<file path="src/rtl/scurve_scan_ctrl.sv">
// Threshold-scan sequencer for S-curve measurement: steps the threshold DAC over
// a programmed range, runs one counter measurement per code and streams records to a FIFO.
`default_nettype none

module scurve_scan_ctrl #(
  parameter int DAC_WIDTH     = 10,
  parameter int SETTLE_CYCLES = 400
) (
  input  logic                 clk,
  input  logic                 reset_n,
  input  logic                 scan_start,
  input  logic                 scan_abort,
  input  logic [DAC_WIDTH-1:0] dac_start,
  input  logic [DAC_WIDTH-1:0] dac_stop,
  input  logic [DAC_WIDTH-1:0] dac_step,
  input  logic [15:0]          cpt_max_in,
  output logic [DAC_WIDTH-1:0] dac_code,
  output logic                 dac_load,
  input  logic                 dac_ack,
  output logic                 test_start,
  output logic [15:0]          cpt_max,
  input  logic [15:0]          cpt_pulse,
  input  logic [15:0]          cpt_trigger,
  input  logic                 cpt_done,
  output logic [15:0]          fifo_data,
  output logic                 fifo_wr_en,
  input  logic                 fifo_full,
  output logic                 scan_busy,
  output logic                 scan_done
);

  // state      | meaning
  // IDLE       | waiting for scan_start
  // LOAD_DAC   | one-cycle DAC write strobe
  // WAIT_ACK   | waiting for DAC write completion
  // SETTLE     | threshold settling delay
  // COUNT      | counter enabled, waiting for cpt_done
  // WR_HDR     | write header {101010, dac_code}
  // WR_PULSE   | write latched pulse count
  // WR_TRIG    | write latched trigger count
  // NEXT       | advance code or finish
  // WR_TRAILER | write 16'hFFFF
  // DONE       | one-cycle scan_done pulse
  localparam logic [3:0] IDLE       = 4'd0;
  localparam logic [3:0] LOAD_DAC   = 4'd1;
  localparam logic [3:0] WAIT_ACK   = 4'd2;
  localparam logic [3:0] SETTLE     = 4'd3;
  localparam logic [3:0] COUNT      = 4'd4;
  localparam logic [3:0] WR_HDR     = 4'd5;
  localparam logic [3:0] WR_PULSE   = 4'd6;
  localparam logic [3:0] WR_TRIG    = 4'd7;
  localparam logic [3:0] NEXT       = 4'd8;
  localparam logic [3:0] WR_TRAILER = 4'd9;
  localparam logic [3:0] DONE       = 4'd10;

  localparam int             CW          = (SETTLE_CYCLES > 1) ? $clog2(SETTLE_CYCLES) : 1;
  localparam logic [CW-1:0]  SETTLE_LOAD = CW'(SETTLE_CYCLES - 1);
  localparam logic [15:0]    HDR_TAG     = 16'hA800;
  localparam logic [15:0]    TRAILER     = 16'hFFFF;

  logic [3:0]           state_q,    state_d;
  logic [DAC_WIDTH-1:0] dac_code_q, dac_code_d;
  logic [DAC_WIDTH-1:0] stop_q,     stop_d;
  logic [DAC_WIDTH-1:0] step_q,     step_d;
  logic [15:0]          cpt_max_q,  cpt_max_d;
  logic [15:0]          pulse_q,    pulse_d;
  logic [15:0]          trig_q,     trig_d;
  logic [CW-1:0]        settle_q,   settle_d;
  logic [DAC_WIDTH:0]   nxt;
  logic                 wr_state;

  // Extra bit keeps the range-end compare correct at the top of the DAC range.
  assign nxt = {1'b0, dac_code_q} + {1'b0, step_q};

  always_comb begin
    state_d    = state_q;
    dac_code_d = dac_code_q;
    stop_d     = stop_q;
    step_d     = step_q;
    cpt_max_d  = cpt_max_q;
    pulse_d    = pulse_q;
    trig_d     = trig_q;
    settle_d   = settle_q;
    case (state_q)
      IDLE: begin
        if (scan_start) begin
          stop_d    = dac_stop;
          step_d    = (dac_step == '0) ? DAC_WIDTH'(1) : dac_step;
          cpt_max_d = cpt_max_in;
          if (dac_start > dac_stop) begin
            state_d = WR_TRAILER;
          end else begin
            dac_code_d = dac_start;
            state_d    = LOAD_DAC;
          end
        end
      end
      LOAD_DAC: state_d = WAIT_ACK;
      WAIT_ACK: begin
        if (dac_ack) begin
          settle_d = SETTLE_LOAD;
          state_d  = SETTLE;
        end
      end
      SETTLE: begin
        if (settle_q == '0) state_d = COUNT;
        else                settle_d = settle_q - 1'b1;
      end
      COUNT: begin
        if (cpt_done) begin
          pulse_d = cpt_pulse;
          trig_d  = cpt_trigger;
          state_d = WR_HDR;
        end
      end
      WR_HDR:     if (!fifo_full) state_d = WR_PULSE;
      WR_PULSE:   if (!fifo_full) state_d = WR_TRIG;
      WR_TRIG:    if (!fifo_full) state_d = NEXT;
      NEXT: begin
        if (nxt > {1'b0, stop_q}) begin
          state_d = WR_TRAILER;
        end else begin
          dac_code_d = nxt[DAC_WIDTH-1:0];
          state_d    = LOAD_DAC;
        end
      end
      WR_TRAILER: if (!fifo_full) state_d = DONE;
      DONE:       state_d = IDLE;
      default:    state_d = IDLE;
    endcase
    if (scan_abort) state_d = IDLE;
  end

  always_ff @(posedge clk or negedge reset_n) begin
    if (!reset_n) begin
      state_q    <= IDLE;
      dac_code_q <= '0;
      stop_q     <= '0;
      step_q     <= '0;
      cpt_max_q  <= '0;
      pulse_q    <= '0;
      trig_q     <= '0;
      settle_q   <= '0;
    end else begin
      state_q    <= state_d;
      dac_code_q <= dac_code_d;
      stop_q     <= stop_d;
      step_q     <= step_d;
      cpt_max_q  <= cpt_max_d;
      pulse_q    <= pulse_d;
      trig_q     <= trig_d;
      settle_q   <= settle_d;
    end
  end

  assign wr_state = (state_q == WR_HDR) || (state_q == WR_PULSE) ||
                    (state_q == WR_TRIG) || (state_q == WR_TRAILER);

  // Data is a pure function of state and latched values, so it holds while full.
  always_comb begin
    fifo_data = '0;
    case (state_q)
      WR_HDR:     fifo_data = HDR_TAG | 16'(dac_code_q);
      WR_PULSE:   fifo_data = pulse_q;
      WR_TRIG:    fifo_data = trig_q;
      WR_TRAILER: fifo_data = TRAILER;
      default:    fifo_data = '0;
    endcase
  end

  assign fifo_wr_en = wr_state && !fifo_full;
  assign dac_code   = dac_code_q;
  assign dac_load   = (state_q == LOAD_DAC);
  assign test_start = (state_q == COUNT);
  assign cpt_max    = cpt_max_q;
  assign scan_busy  = (state_q != IDLE);
  assign scan_done  = (state_q == DONE);

endmodule

`default_nettype wire

</file>
<file path="config.mk">
export PLATFORM = ihp-sg13g2
export DESIGN_NAME = scurve_scan_ctrl
export DESIGN_NICKNAME = d
export VERILOG_FILES = /design/src/rtl/scurve_scan_ctrl.sv
export SDC_FILE = /design/constraint.sdc
export NUM_CORES = 1
export LEC_CHECK = 0
export ABC_AREA = 1
export BUFFER_PORTS_ARGS = -buffer_cell sg13g2_buf_2
export CORE_MARGIN = 25
export CORE_UTILIZATION = 49
export DETAILED_ROUTE_END_ITERATION = 8
export PLACE_DENSITY = 0.78
export REMOVE_ABC_BUFFERS = 1
export SKIP_LAST_GASP = 1
export SLEW_MARGIN = 20
export SYNTH_ARGS = -nofsm -noshare
export SYNTH_HDL_FRONTEND = slang
export SYNTH_SLANG_ARGS = --single-unit
export TNS_END_PERCENT = 50
</file>
<file path="constraint.sdc">
create_clock -name clk -period 1.95 [get_ports clk]
set_input_delay 0.585 -clock clk [delete_from_list [all_inputs] [get_ports clk]]
set_output_delay 0.585 -clock clk [all_outputs]
set_load 0.01 [all_outputs]
</file>
==> results of run 1 <==
-- layer usage --
layer / global-route usage [%] / vias to the layer above
Metal1: - / 2430
Metal3: 14.3 / 79
Metal2: 18.6 / 2066
Metal5: 0 / -
Metal4: 0 / 2
-- registers in the layout, summed over array words and instances, names as in the netlist --
register  count
stop_q       10
pulse_q      16
step_q       10
trig_q       16
settle_q      9
state_q       4
dac_code     10
cpt_max      16
-- cell type report --
class	count	area (sq um)	area share, %
timing repair buffer	219	1960	17.3
inverter	74	410	3.62
clock inverter	5	27.2	0.241
multi-input combinational	400	4060	35.9
sequential	91	4470	39.5
clock buffer	17	392	3.46
-- power by group through the flow --
stage / clock, mW / sequential, mW / combinational, mW
after floorplan: 0 / 4.00 / 1.92
after global routing: 1.20 / 4.10 / 3.37
after global placement: 0 / 4.01 / 2.80
after CTS: 1.13 / 4.02 / 2.91
final: 1.11 / 4.03 / 3.05
after detailed placement: 0 / 4.04 / 2.90
-- worst register-to-register path: stages, from the launching register on --
cell             delay (ns)
sg13g2_dfrbpq_2        0.20
sg13g2_nor2_2          0.05
sg13g2_o21ai_1         0.14
sg13g2_nand2_2         0.08
sg13g2_nand2_2         0.05
sg13g2_nand2_2         0.07
sg13g2_nand2_2         0.04
sg13g2_nand3_1         0.12
sg13g2_nand2_2         0.07
sg13g2_nand3_1         0.15
sg13g2_nand2b_2        0.07
sg13g2_nand2_2         0.05
sg13g2_nand2b_2        0.03
sg13g2_nand2_2         0.06
sg13g2_a21oi_2         0.08
sg13g2_nand2_2         0.05
sg13g2_nand2_2         0.04
sg13g2_nand2_2         0.10
sg13g2_nand2_2         0.09
sg13g2_buf_8           0.10
sg13g2_nand2_2         0.05
sg13g2_nand2_2         0.03
-- metrics by stage --
step	setup TNS (ns)	std cells	total power, mW
2_1_floorplan	-15.19	565	5.92
6_report	0	806	8.19
3_5_place_dp	-1.62	767	6.94
5_1_grt	-0.756	806	8.68
4_1_cts	-0.00831	789	8.06
3_3_place_gp	-0.873	766	6.81
-- layout by cell type (no fill, tap or decap), types with 2 or more instances in the layout --
cell type and count:
sg13g2_buf_4 4, sg13g2_nor2b_1 3, sg13g2_inv_2 4, sg13g2_nor4_1 3, sg13g2_buf_1 72, sg13g2_nand3b_1 4, sg13g2_nor2b_2 2, sg13g2_or2_1 7
sg13g2_mux2_1 48, sg13g2_a22oi_1 14, sg13g2_nor2_2 9, sg13g2_nand2_2 41, sg13g2_o21ai_1 45, sg13g2_dfrbpq_2 4, sg13g2_nand2b_2 3, sg13g2_a21oi_1 41
sg13g2_nand4_1 2, sg13g2_nand3_1 25, sg13g2_dfrbpq_1 87, sg13g2_a21oi_2 3, sg13g2_inv_1 75, sg13g2_xnor2_1 2, sg13g2_nand2_1 92, sg13g2_xor2_1 3
sg13g2_buf_8 22, sg13g2_nor2_1 33, sg13g2_nand2b_1 8, sg13g2_buf_2 138, sg13g2_nor3_1 8
-- cell families after synthesis --
logic type	after synthesis
xor gates and xnor gates	5
muxes	48
buffers and inverters	93
AOI/OAI and AO/OA	104
and+or+nand+nor	243
DFF	91
-- how the worst max path moves through the flow --
stage,endpoint,startpoint,slack [ns],cells past startpoint
final,fifo_data[3],state_q[0],0.1,8
after global routing,dac_code[5],step_q[1],-0.07,21
after CTS,dac_code[1],step_q[0],-0.008,19
after detailed placement,dac_code[6],dac_start[9],-0.17,16
after global placement,dac_code[8],dac_start[9],-0.09,16
after floorplan,dac_code[0],dac_start[9],-0.39,13
-- what timing repair did --
item | CTS | global route
resized for setup | 6 | 28
cloned | 0 | 0
endpoints found under the setup margin | 16 | 32
pin swaps | 0 | 13
endpoints found under the hold margin | 0 | 0
setup buffers | 0 | 17
==> results.cfg, run 1 <==
[synthesis]
syn_area_per_cell_sq_um = 15.5
post_synth_xor_area_fraction_pct = 0.800
ys_types = 30
number_of_storage_elements_in_the_synthesis_netlist = 91
synth_top_cell_by_area = sg13g2_dfrbpq_1
synthFlopType = sg13g2_dfrbpq_1
netlist_instances = 584
synth_comb_area_leader = simple AND/OR/NAND/NOR gates
seq_area_frac_synth_pct = 49.2
synth_area_leaders = sg13g2_dfrbpq_1, sg13g2_mux2_1, sg13g2_nand2_1, sg13g2_nand2_2, sg13g2_o21ai_1
netlist.area_leader.share_pct = 49.2
synth_area_sq_um = 9070
synthSimpleGateAreaFrac_pct = 23.1
post_synthesis_compound_gate_area_fraction_pct = 10.9
synth.most_common_cell = sg13g2_nand2_1
synth_top_cells_by_count = sg13g2_nand2_1, sg13g2_dfrbpq_1, sg13g2_inv_1, sg13g2_mux2_1, sg13g2_o21ai_1
ys.warnings.count = 1
post_synth_mux_area_share_pct = 9.60

[clocking]
path_clk_slew_ns = 0.04
cts.htree.levels = 4
clockRootBuffer = sg13g2_buf_4
cts_tree = built
max-clock-path-buffers = 2
clock_sinks = 91
cts_hold_buffers = 0
clock_buffers_created_by_tritoncts = 17
clk_latency_ns = 0.33

[final_layout]
final_util_pct = 63.2
diodes = 0
final.fill_count = 931
finalNetCount = 888
syn_to_final_growth_pct = 24.8
design_area_sq_um = 11300
drive_gt1_share_pct = 28.7

[critical_path]
timing.critical_path.to_type = primary output
regToRegStartpoint = dac_code[1]
worst-endpoint-arrival_ns = 1.27
start_kind = register
worstReg2RegEnd = dac_code[6]
worstPathBufferInverterCount = 4
worst_r2r_path_depth = 21
critical_path_class = register to primary output
cp_max_fo = 7
r2r_slack_ns = 0.1
worstPathCellList = inv_1 -> nor2_2 -> inv_2 -> nor3_2 -> buf_2 -> a21oi_1 -> nand2_1 -> buf_2
critical-path-max-stage-delay_ns = 0.22
cp_common_cell = sg13g2_buf_2
critical_path.top_delay_family = buffers and inverters
timing.critical_path.slowest_stage_cell = sg13g2_dfrbpq_1
worstPathRequired_ns = 1.36

[power_and_ir_drop]
seqPwrFrac_pct = 49.2
power_frac_comb_pct = 37.2
p_leak_nw = 485
peak_supply_drop_mv = 6.71
netSwitchingFraction_pct = 30.1
clockPowerShare_pct = 13.5
p_int_mw = 5.73
power_switching_mw = 2.47
powerDensity_nw_per_um2 = 724

[route]
drc_markers = 0
wl_metal4_um = 299
totalWireLength_mm = 21.1
wl_metal2_mm = 10.6
drt_first_iter_violations = 166
avgRoutedWirePerCell_um = 26.2
metal3RoutedLength_mm = 10.2
detailroute.via_count = 4577
antenna_violating_nets_post_route = 0
topRoutingLayerUsed = Metal5
firstDrtPassIters = 4
drt-vias-per-instance = 5.68

[floorplanning]
die-area_sq_um = 34600
tapCellCount = 0
pin_count = 132
floorplan.rows = 35
initial_utilization_pct = 50.6
area_of_the_core_region_sq_um = 17900
dieHeight_um = 186
die_w_um = 186

[sta]
setup_repair_after_global_routing_missed_its_margin = yes
final-setup-viol-count = 0
fmax_ghz = 0.539
slew_headroom_pct = 86.5
worst_clock_skew_ns = 0.00528
final_period_minus_worst_setup_slack_ns = 1.85
drv_fanout = 1
min_period_over_period_pct = 95.1
final.setup.worst_slack_ns = 0.0954
worstMarginPinSlew_ns = 0.338
hold_viol_final = 0
report.final.slew_viol_count = 0
fin_hold_ws_ns = 0.295

[hold_path]
hold_path_startpoint = settle_q[3]
holdPathEnd = settle_q[3]
hold_path_depth = 2
hp-class = register to register

[global_routing]
grt_max_degree = 17
globalRoute.totalOverflow = 0
number_of_antenna_violations_at_the_first_check_in_global_routing = 0
grt_pass1_vias = 4732
grt_first_pass_wirelength_mm = 31.5
grt_util_all_layers_pct = 8.13

[placement]
dp_hpwl_mm = 17.4
io_buffer_count = 131
pre_cts_ws_ns = -0.172
placedInstanceArea_sq_um = 10600
routabilityCongestion = 0.579

[run_status]
failing_checks = fanout limit
outcome = complete, but fails checks

[run]
max-cap-violations = 0
Power figures use the tool's default switching activity.
==> run 2, diff against run 1 <==
==> constraint.sdc (replaced) <==
create_clock -name clk -period 1.95 [get_ports clk]
set_input_delay 0.39 -clock clk [delete_from_list [all_inputs] [get_ports clk]]
set_output_delay 0.39 -clock clk [all_outputs]
set_load 0.01 [all_outputs]
==> run 2 against run 1 <==
The run still ends with fanout limit unresolved. Global-route usage rose by 0.078 points. Register-to-register slack barely moved. Total power decreased by 2.0%. Clock-buffer cell count unchanged. Flip-flop and latch count unchanged. Final cell count shrank 2.9%. Via count fell by 3.4%. Setup slack lost 0.0034 ns. Critical path type is now register to register. Largest cell class unchanged. Highest routed layer unchanged.
==> results.cfg, run 2 (synthesized netlist as in run 1, its figures left out) <==
[final_layout]
drive_gt1_share_pct = 28.5
mostFrequentLayoutCell = sg13g2_buf_2
finalNetCount = 865
syn_to_final_growth_pct = 22.0
diodes = 0
most-common-layout-cells = sg13g2_buf_2, sg13g2_nand2_1, sg13g2_dfrbpq_1, sg13g2_inv_1, sg13g2_buf_1
final_cell_count_no_fill = 783
final.fill_count = 958

[clocking]
clockRootBuffer = sg13g2_buf_4
max-clock-path-buffers = 2
clock_sinks = 91
path_clk_slew_ns = 0.03
clk_latency_ns = 0.33
cts_tree = built
cts.htree.levels = 4
clock_buffers_created_by_tritoncts = 17

[global_routing]
grt_pass1_vias = 4696
number_of_antenna_violations_at_the_first_check_in_global_routing = 0
grt_first_pass_wirelength_mm = 31.8
grt_util_all_layers_pct = 8.21
grt_max_degree = 17
globalRoute.totalOverflow = 0

[floorplanning]
pin_count = 132
dieHeight_um = 186
die-area_sq_um = 34600
die_w_um = 186
initial_utilization_pct = 50.6
floorplan.rows = 35
area_of_the_core_region_sq_um = 17900
tapCellCount = 0

[run_status]
failing_checks = fanout limit
outcome = complete, but fails checks

[route]
drc_markers = 0
totalWireLength_mm = 20.9
firstDrtPassIters = 4
antenna_violating_nets_post_route = 0
avgRoutedWirePerCell_um = 26.7
drt_first_iter_violations = 172
drt-vias-per-instance = 5.65
detailroute.via_count = 4421

[hold_path]
holdPathEnd = trig_q[14]
hold_path_depth = 3
hold_path_startpoint = cpt_trigger[14]
hp-class = input port to register

[sta]
worst_clock_skew_ns = 0.00443
setup_repair_after_global_routing_missed_its_margin = yes
hold_viol_final = 0
worstMarginPinSlew_ns = 0.294
fmax_ghz = 0.538
final-setup-viol-count = 0
min_period_over_period_pct = 95.3
drv_fanout = 1
report.final.slew_viol_count = 0
final_period_minus_worst_setup_slack_ns = 1.86
slew_headroom_pct = 88.3
final.setup.worst_slack_ns = 0.0920

[power_and_ir_drop]
powerDensity_nw_per_um2 = 726
power_switching_mw = 2.41
power_mw = 8.03
p_int_mw = 5.62
seqPwrFrac_pct = 50.2
peak_supply_drop_mv = 15.6
clockPowerShare_pct = 13.6
netSwitchingFraction_pct = 30.0
power_frac_comb_pct = 36.2
p_leak_nw = 497

[placement]
routabilityCongestion = 0.574
dp_hpwl_mm = 17.3
pre_cts_ws_ns = -0.0677
io_buffer_count = 131
place.detailed.instances = 752

[critical_path]
worst-endpoint-arrival_ns = 2.07
worstReg2RegEnd = dac_code[7]
worst_r2r_path_depth = 21
start_kind = register
worstPathRequired_ns = 2.16
timing.critical_path.to_type = register
r2r_slack_ns = 0.09
cp_max_fo = 6
regToRegStartpoint = step_q[0]
critical_path_class = register to register

[run]
max-cap-violations = 0
## run 2: cell types whose count changed in the layout (fill, tap and decap cells not counted), moves of 4 or more
cell | previous run | this run
sg13g2_buf_1 | 72 | 50
sg13g2_buf_8 | 22 | 17
sg13g2_nor2_1 | 33 | 37
sg13g2_nor2_2 | 9 | 5
## run 2: power groups by stage
stage          combinational, mW  clock [mW]  sequential (mW)
2_1_floorplan               1.92           0             4.00
6_report                    2.91        1.09             4.03
4_1_cts                     2.86        1.12             4.03
3_5_place_dp                2.85           0             4.05
3_3_place_gp                2.75           0             4.02
5_1_grt                     3.22        1.18             4.10
## run 2: layout make-up
cell class | instances | area (sq um) | area share, %
clock buffers | 17 | 392 | 3.54
flip-flops and latches | 91 | 4460 | 40.3
inverters | 74 | 406 | 3.67
multi-input cells | 400 | 4050 | 36.6
repair buffers | 196 | 1730 | 15.6
clock inverters | 5 | 27.2 | 0.246
## run 2: how the worst max path moves through the flow
stage	start	endpoint	slack [ns]	cells after the start
4_1_cts	state_q[2]	fifo_data[14]	0.02	8
3_5_place_dp	dac_start[9]	dac_code[6]	-0.07	15
5_1_grt	state_q[0]	fifo_data[6]	-0.03	8
2_1_floorplan	dac_start[9]	dac_code[0]	-0.20	13
6_report	step_q[0]	dac_code[7]	0.09	21
3_3_place_gp	dac_start[9]	dac_code[5]	0.07	15
## run 2: critical path, cell delays in order, from the launching register on
cell and delay [ns]:
sg13g2_dfrbpq_2 0.20, sg13g2_nand2_2 0.07, sg13g2_o21ai_1 0.15, sg13g2_nand2_2 0.08, sg13g2_nand2_2 0.05, sg13g2_nand2_2 0.07
sg13g2_nand2_2 0.04, sg13g2_nand3_1 0.12, sg13g2_nand2_2 0.06, sg13g2_nand3_1 0.13, sg13g2_nand2b_2 0.06, sg13g2_nand2_2 0.05
sg13g2_nand2b_2 0.03, sg13g2_nand2_2 0.06, sg13g2_a21oi_2 0.08, sg13g2_nand2_2 0.06, sg13g2_nand2_2 0.04, sg13g2_nand2_2 0.11
sg13g2_nand2_2 0.06, sg13g2_buf_4 0.12, sg13g2_nand2_2 0.05, sg13g2_nand2_2 0.04
## run 2: what timing repair did
action                     CTS  global route
hold buffers                 0             0
setup endpoints to repair   14            30
gates resized for setup      2            15
pin swaps                    0             3
setup buffers                0             9
## run 2: per-layer routing
| layer | vias to the layer above | routed length (um) | track usage (%) |
|---|---|---|---|
| Metal5 | - | 33 | 0 |
| Metal4 | 2 | 401 | 0.105 |
| Metal3 | 78 | 10000 | 14.1 |
| Metal2 | 1964 | 10500 | 19.1 |
| Metal1 | 2377 | - | - |
## run 2: stage by stage
step | TNS, ns | util [%] | area [sq um] | hold slack [ns]
after global placement | 0 | 58.7 | 10500 | 0.281
final | 0 | 61.8 | 11100 | 0.239
after global routing | -0.156 | 61.8 | 11100 | 0.209
after detailed placement | -0.490 | 58.7 | 10500 | 0.284
after CTS | 0 | 61.1 | 10900 | 0.221
after floorplan | -7.08 | - | 8890 | 0.266
==> run 3, diff against run 2 <==
--- a/config.mk
+++ b/config.mk
@@ -5,10 +5,9 @@
 export SDC_FILE = /design/constraint.sdc
 export NUM_CORES = 1
 export LEC_CHECK = 0
-export ABC_AREA = 1
 export BUFFER_PORTS_ARGS = -buffer_cell sg13g2_buf_2
 export CORE_MARGIN = 25
-export CORE_UTILIZATION = 49
+export CORE_UTILIZATION = 50
 export DETAILED_ROUTE_END_ITERATION = 8
 export PLACE_DENSITY = 0.78
 export REMOVE_ABC_BUFFERS = 1
==> run 3 against run 2 <==
The run ends with fanout limit, setup timing unresolved. Combinational power grew 53%. Hold slack worse by 0.0021 ns. Flip-flop and latch count is the same. Clock skew is 0.0016 ns higher. Synthesized cell count is 0.34% higher. Utilization increased by 2.7 points. Via count increased by 17%. Synthesized area increased by 9.5%. Die area up 5.3%. Largest cell class is now multi-input combinational cells.
==> results.cfg, run 3 <==
[synthesis]
synthFlopType = sg13g2_dfrbpq_1
synth_area_sq_um = 9930
ys.warnings.count = 1
synthSimpleGateAreaFrac_pct = 18.4
synth_top_cells_by_count = sg13g2_dfrbpq_1, sg13g2_mux2_1, sg13g2_o21ai_1, sg13g2_nand2_1, sg13g2_a21oi_1
ys_types = 42
synth.most_common_cell = sg13g2_dfrbpq_1
synth_comb_area_leader = simple AND/OR/NAND/NOR gates
seq_area_frac_synth_pct = 44.9
netlist.area_leader.share_pct = 44.9
synth_area_leaders = sg13g2_dfrbpq_1, sg13g2_mux2_1, sg13g2_o21ai_1, sg13g2_nand2_1, sg13g2_a21oi_1
post_synth_mux_area_share_pct = 13.9
syn_area_per_cell_sq_um = 16.9
netlist_instances = 586
number_of_storage_elements_in_the_synthesis_netlist = 91
post_synth_xor_area_fraction_pct = 3.22
synth_top_cell_by_area = sg13g2_dfrbpq_1
post_synthesis_compound_gate_area_fraction_pct = 12.7

[route]
firstDrtPassIters = 4
drt-vias-per-instance = 6.36
totalWireLength_mm = 23.4
avgRoutedWirePerCell_um = 28.7
detailroute.via_count = 5175
antenna_violating_nets_post_route = 0
drc_markers = 0
drt_first_iter_violations = 363

[placement]
dp_hpwl_mm = 18.4
routabilityCongestion = 0.547
io_buffer_count = 131
place.detailed.instances = 770

[final_layout]
final_cell_count_no_fill = 814
diodes = 0
finalNetCount = 896
mostFrequentLayoutCell = sg13g2_buf_2
drive_gt1_share_pct = 23.0
most-common-layout-cells = sg13g2_buf_2, sg13g2_buf_1, sg13g2_dfrbpq_1, sg13g2_mux2_1, sg13g2_o21ai_1
syn_to_final_growth_pct = 23.9

[global_routing]
globalRoute.totalOverflow = 0
number_of_antenna_violations_at_the_first_check_in_global_routing = 0
grt_util_all_layers_pct = 8.53
grt_first_pass_wirelength_mm = 35.3
grt_max_degree = 17
grt_pass1_vias = 5249

[clocking]
path_clk_slew_ns = 0.03
cts_tree = built
cts.htree.levels = 4
max-clock-path-buffers = 2
clock_sinks = 91
clock_buffers_created_by_tritoncts = 17
clk_latency_ns = 0.30
cts_hold_buffers = 0
clockRootBuffer = sg13g2_buf_8

[sta]
final.setup.worst_slack_ns = -0.308
worstMarginPinSlew_ns = 0.423
report.final.slew_viol_count = 0
fmax_ghz = 0.443
min_period_over_period_pct = 116
hold_viol_final = 0
final.setup.tns_ns = -3.04
setup_repair_after_global_routing_missed_its_margin = yes
fin_hold_ws_ns = 0.237
final_period_minus_worst_setup_slack_ns = 2.26
final-setup-viol-count = 11
drv_fanout = 1
slew_headroom_pct = 83.1
worst_clock_skew_ns = 0.00601

[run_status]
failing_checks = fanout limit, setup timing
outcome = complete, but fails checks

[power_and_ir_drop]
powerDensity_nw_per_um2 = 830
power_mw = 10.2
seqPwrFrac_pct = 38.8
peak_supply_drop_mv = 24.3
power_frac_comb_pct = 43.5
netSwitchingFraction_pct = 32.1
p_int_mw = 6.93
power_switching_mw = 3.28
clockPowerShare_pct = 17.7
p_leak_nw = 513

[critical_path]
cp_max_fo = 6
worstPathRequired_ns = 2.12
worst-endpoint-arrival_ns = 2.43
start_kind = register
timing.critical_path.to_type = register
critical_path_class = register to register

[floorplanning]
pin_count = 132
dieHeight_um = 191
die-area_sq_um = 36500
floorplan.rows = 36
tapCellCount = 0
die_w_um = 191
initial_utilization_pct = 52.1
area_of_the_core_region_sq_um = 19100

[hold_path]
hp-class = input port to register

[run]
max-cap-violations = 0
==> run 3: changes by cell type after synthesis, moves of 8 or more <==
| cell | previous run | this run |
|---|---|---|
| sg13g2_a21o_1 | 0 | 11 |
| sg13g2_buf_4 | 1 | 9 |
| sg13g2_a22oi_1 | 14 | 25 |
| sg13g2_inv_1 | 73 | 28 |
| sg13g2_nand2_2 | 41 | 1 |
| sg13g2_nor3_1 | 9 | 19 |
| sg13g2_nand2b_1 | 8 | 17 |
| sg13g2_and2_1 | 1 | 10 |
| sg13g2_nand2_1 | 92 | 45 |
| sg13g2_mux2_1 | 48 | 75 |
| sg13g2_xnor2_1 | 2 | 14 |
| sg13g2_buf_1 | 16 | 25 |
==> run 3: through the flow <==
step           util, %  setup slack [ns]  instance area (sq um)
2_1_floorplan        -            -0.123                   9400
3_3_place_gp      59.3           -0.0341                  11300
3_5_place_dp      59.3            -0.146                  11300
4_1_cts           63.9            -0.132                  12200
5_1_grt           64.5            -0.399                  12300
6_report          64.5            -0.308                  12300
==> run 3: worst paths after layout <==
path,start,endpoint,slack (ns),cells after the start
max in group asynchronous,reset_n,step_q[8],1.10,3
worst max-delay path,dac_code[1],dac_code[4],-0.31,14
worst min-delay path,scan_abort,state_q[1],0.24,2
min in group asynchronous,reset_n,trig_q[12],0.31,1
worst max register to register,dac_code[1],dac_code[4],-0.31,14
worst min register to register,settle_q[1],settle_q[1],0.29,1
==> run 3: power groups by stage <==
stage / sequential [mW] / clock, mW / combinational, mW
floorplan: 3.97 / 0 / 2.55
global placement: 3.94 / 0 / 3.88
detailed placement: 3.97 / 0 / 3.99
CTS: 3.96 / 1.83 / 4.22
global route: 4.03 / 1.90 / 4.85
finish: 3.96 / 1.81 / 4.44
==> run 3: logic make-up (layout without fill, tap and decap cells) <==
kind of cell | Yosys count | count (layout)
simple gates | 201 | 201
buf+inv | 70 | 298
xor+xnor | 22 | 22
flops | 91 | 91
compound gates | 126 | 126
mux | 76 | 76
==> run 3: metal layers <==
metal	wire (um)	vias to the layer above	share of wire (%)	global-route usage [%]
Metal3	10500	190	45	13.6
Metal4	1290	4	5.5	0.832
Metal1	-	2586	-	-
Metal5	3	-	0.013	0
Metal2	11600	2395	50	20.5
==> run 3: layout make-up <==
cell class	instances	area, sq um
inverter	28	152
sequential	91	4460
clock inverter	5	27.2
multi-input combinational	425	4830
fill	934	6770
clock buffer	17	749
timing repair buffer	248	2080
==> run 3: worst max-delay path, stage by stage, from the launching register on <==
cell and delay, ns:
sg13g2_dfrbpq_2 0.19, sg13g2_nand3_1 0.12, sg13g2_a221oi_1 0.28, sg13g2_buf_8 0.15, sg13g2_o21ai_1 0.11, sg13g2_buf_1 0.10
sg13g2_a21o_1 0.12, sg13g2_nand3_1 0.10, sg13g2_a21oi_2 0.10, sg13g2_buf_1 0.09, sg13g2_o21ai_1 0.14, sg13g2_a21oi_2 0.11
sg13g2_or4_2 0.24, sg13g2_and2_2 0.14, sg13g2_mux2_1 0.15
==> run 3: repair_timing <==
item / in CTS / in global routing
setup buffers: 10 / 13
resized for setup: 6 / 9
cloned: 0 / 0
endpoints found under the setup margin: 11 / 24
pin swaps: 18 / 15
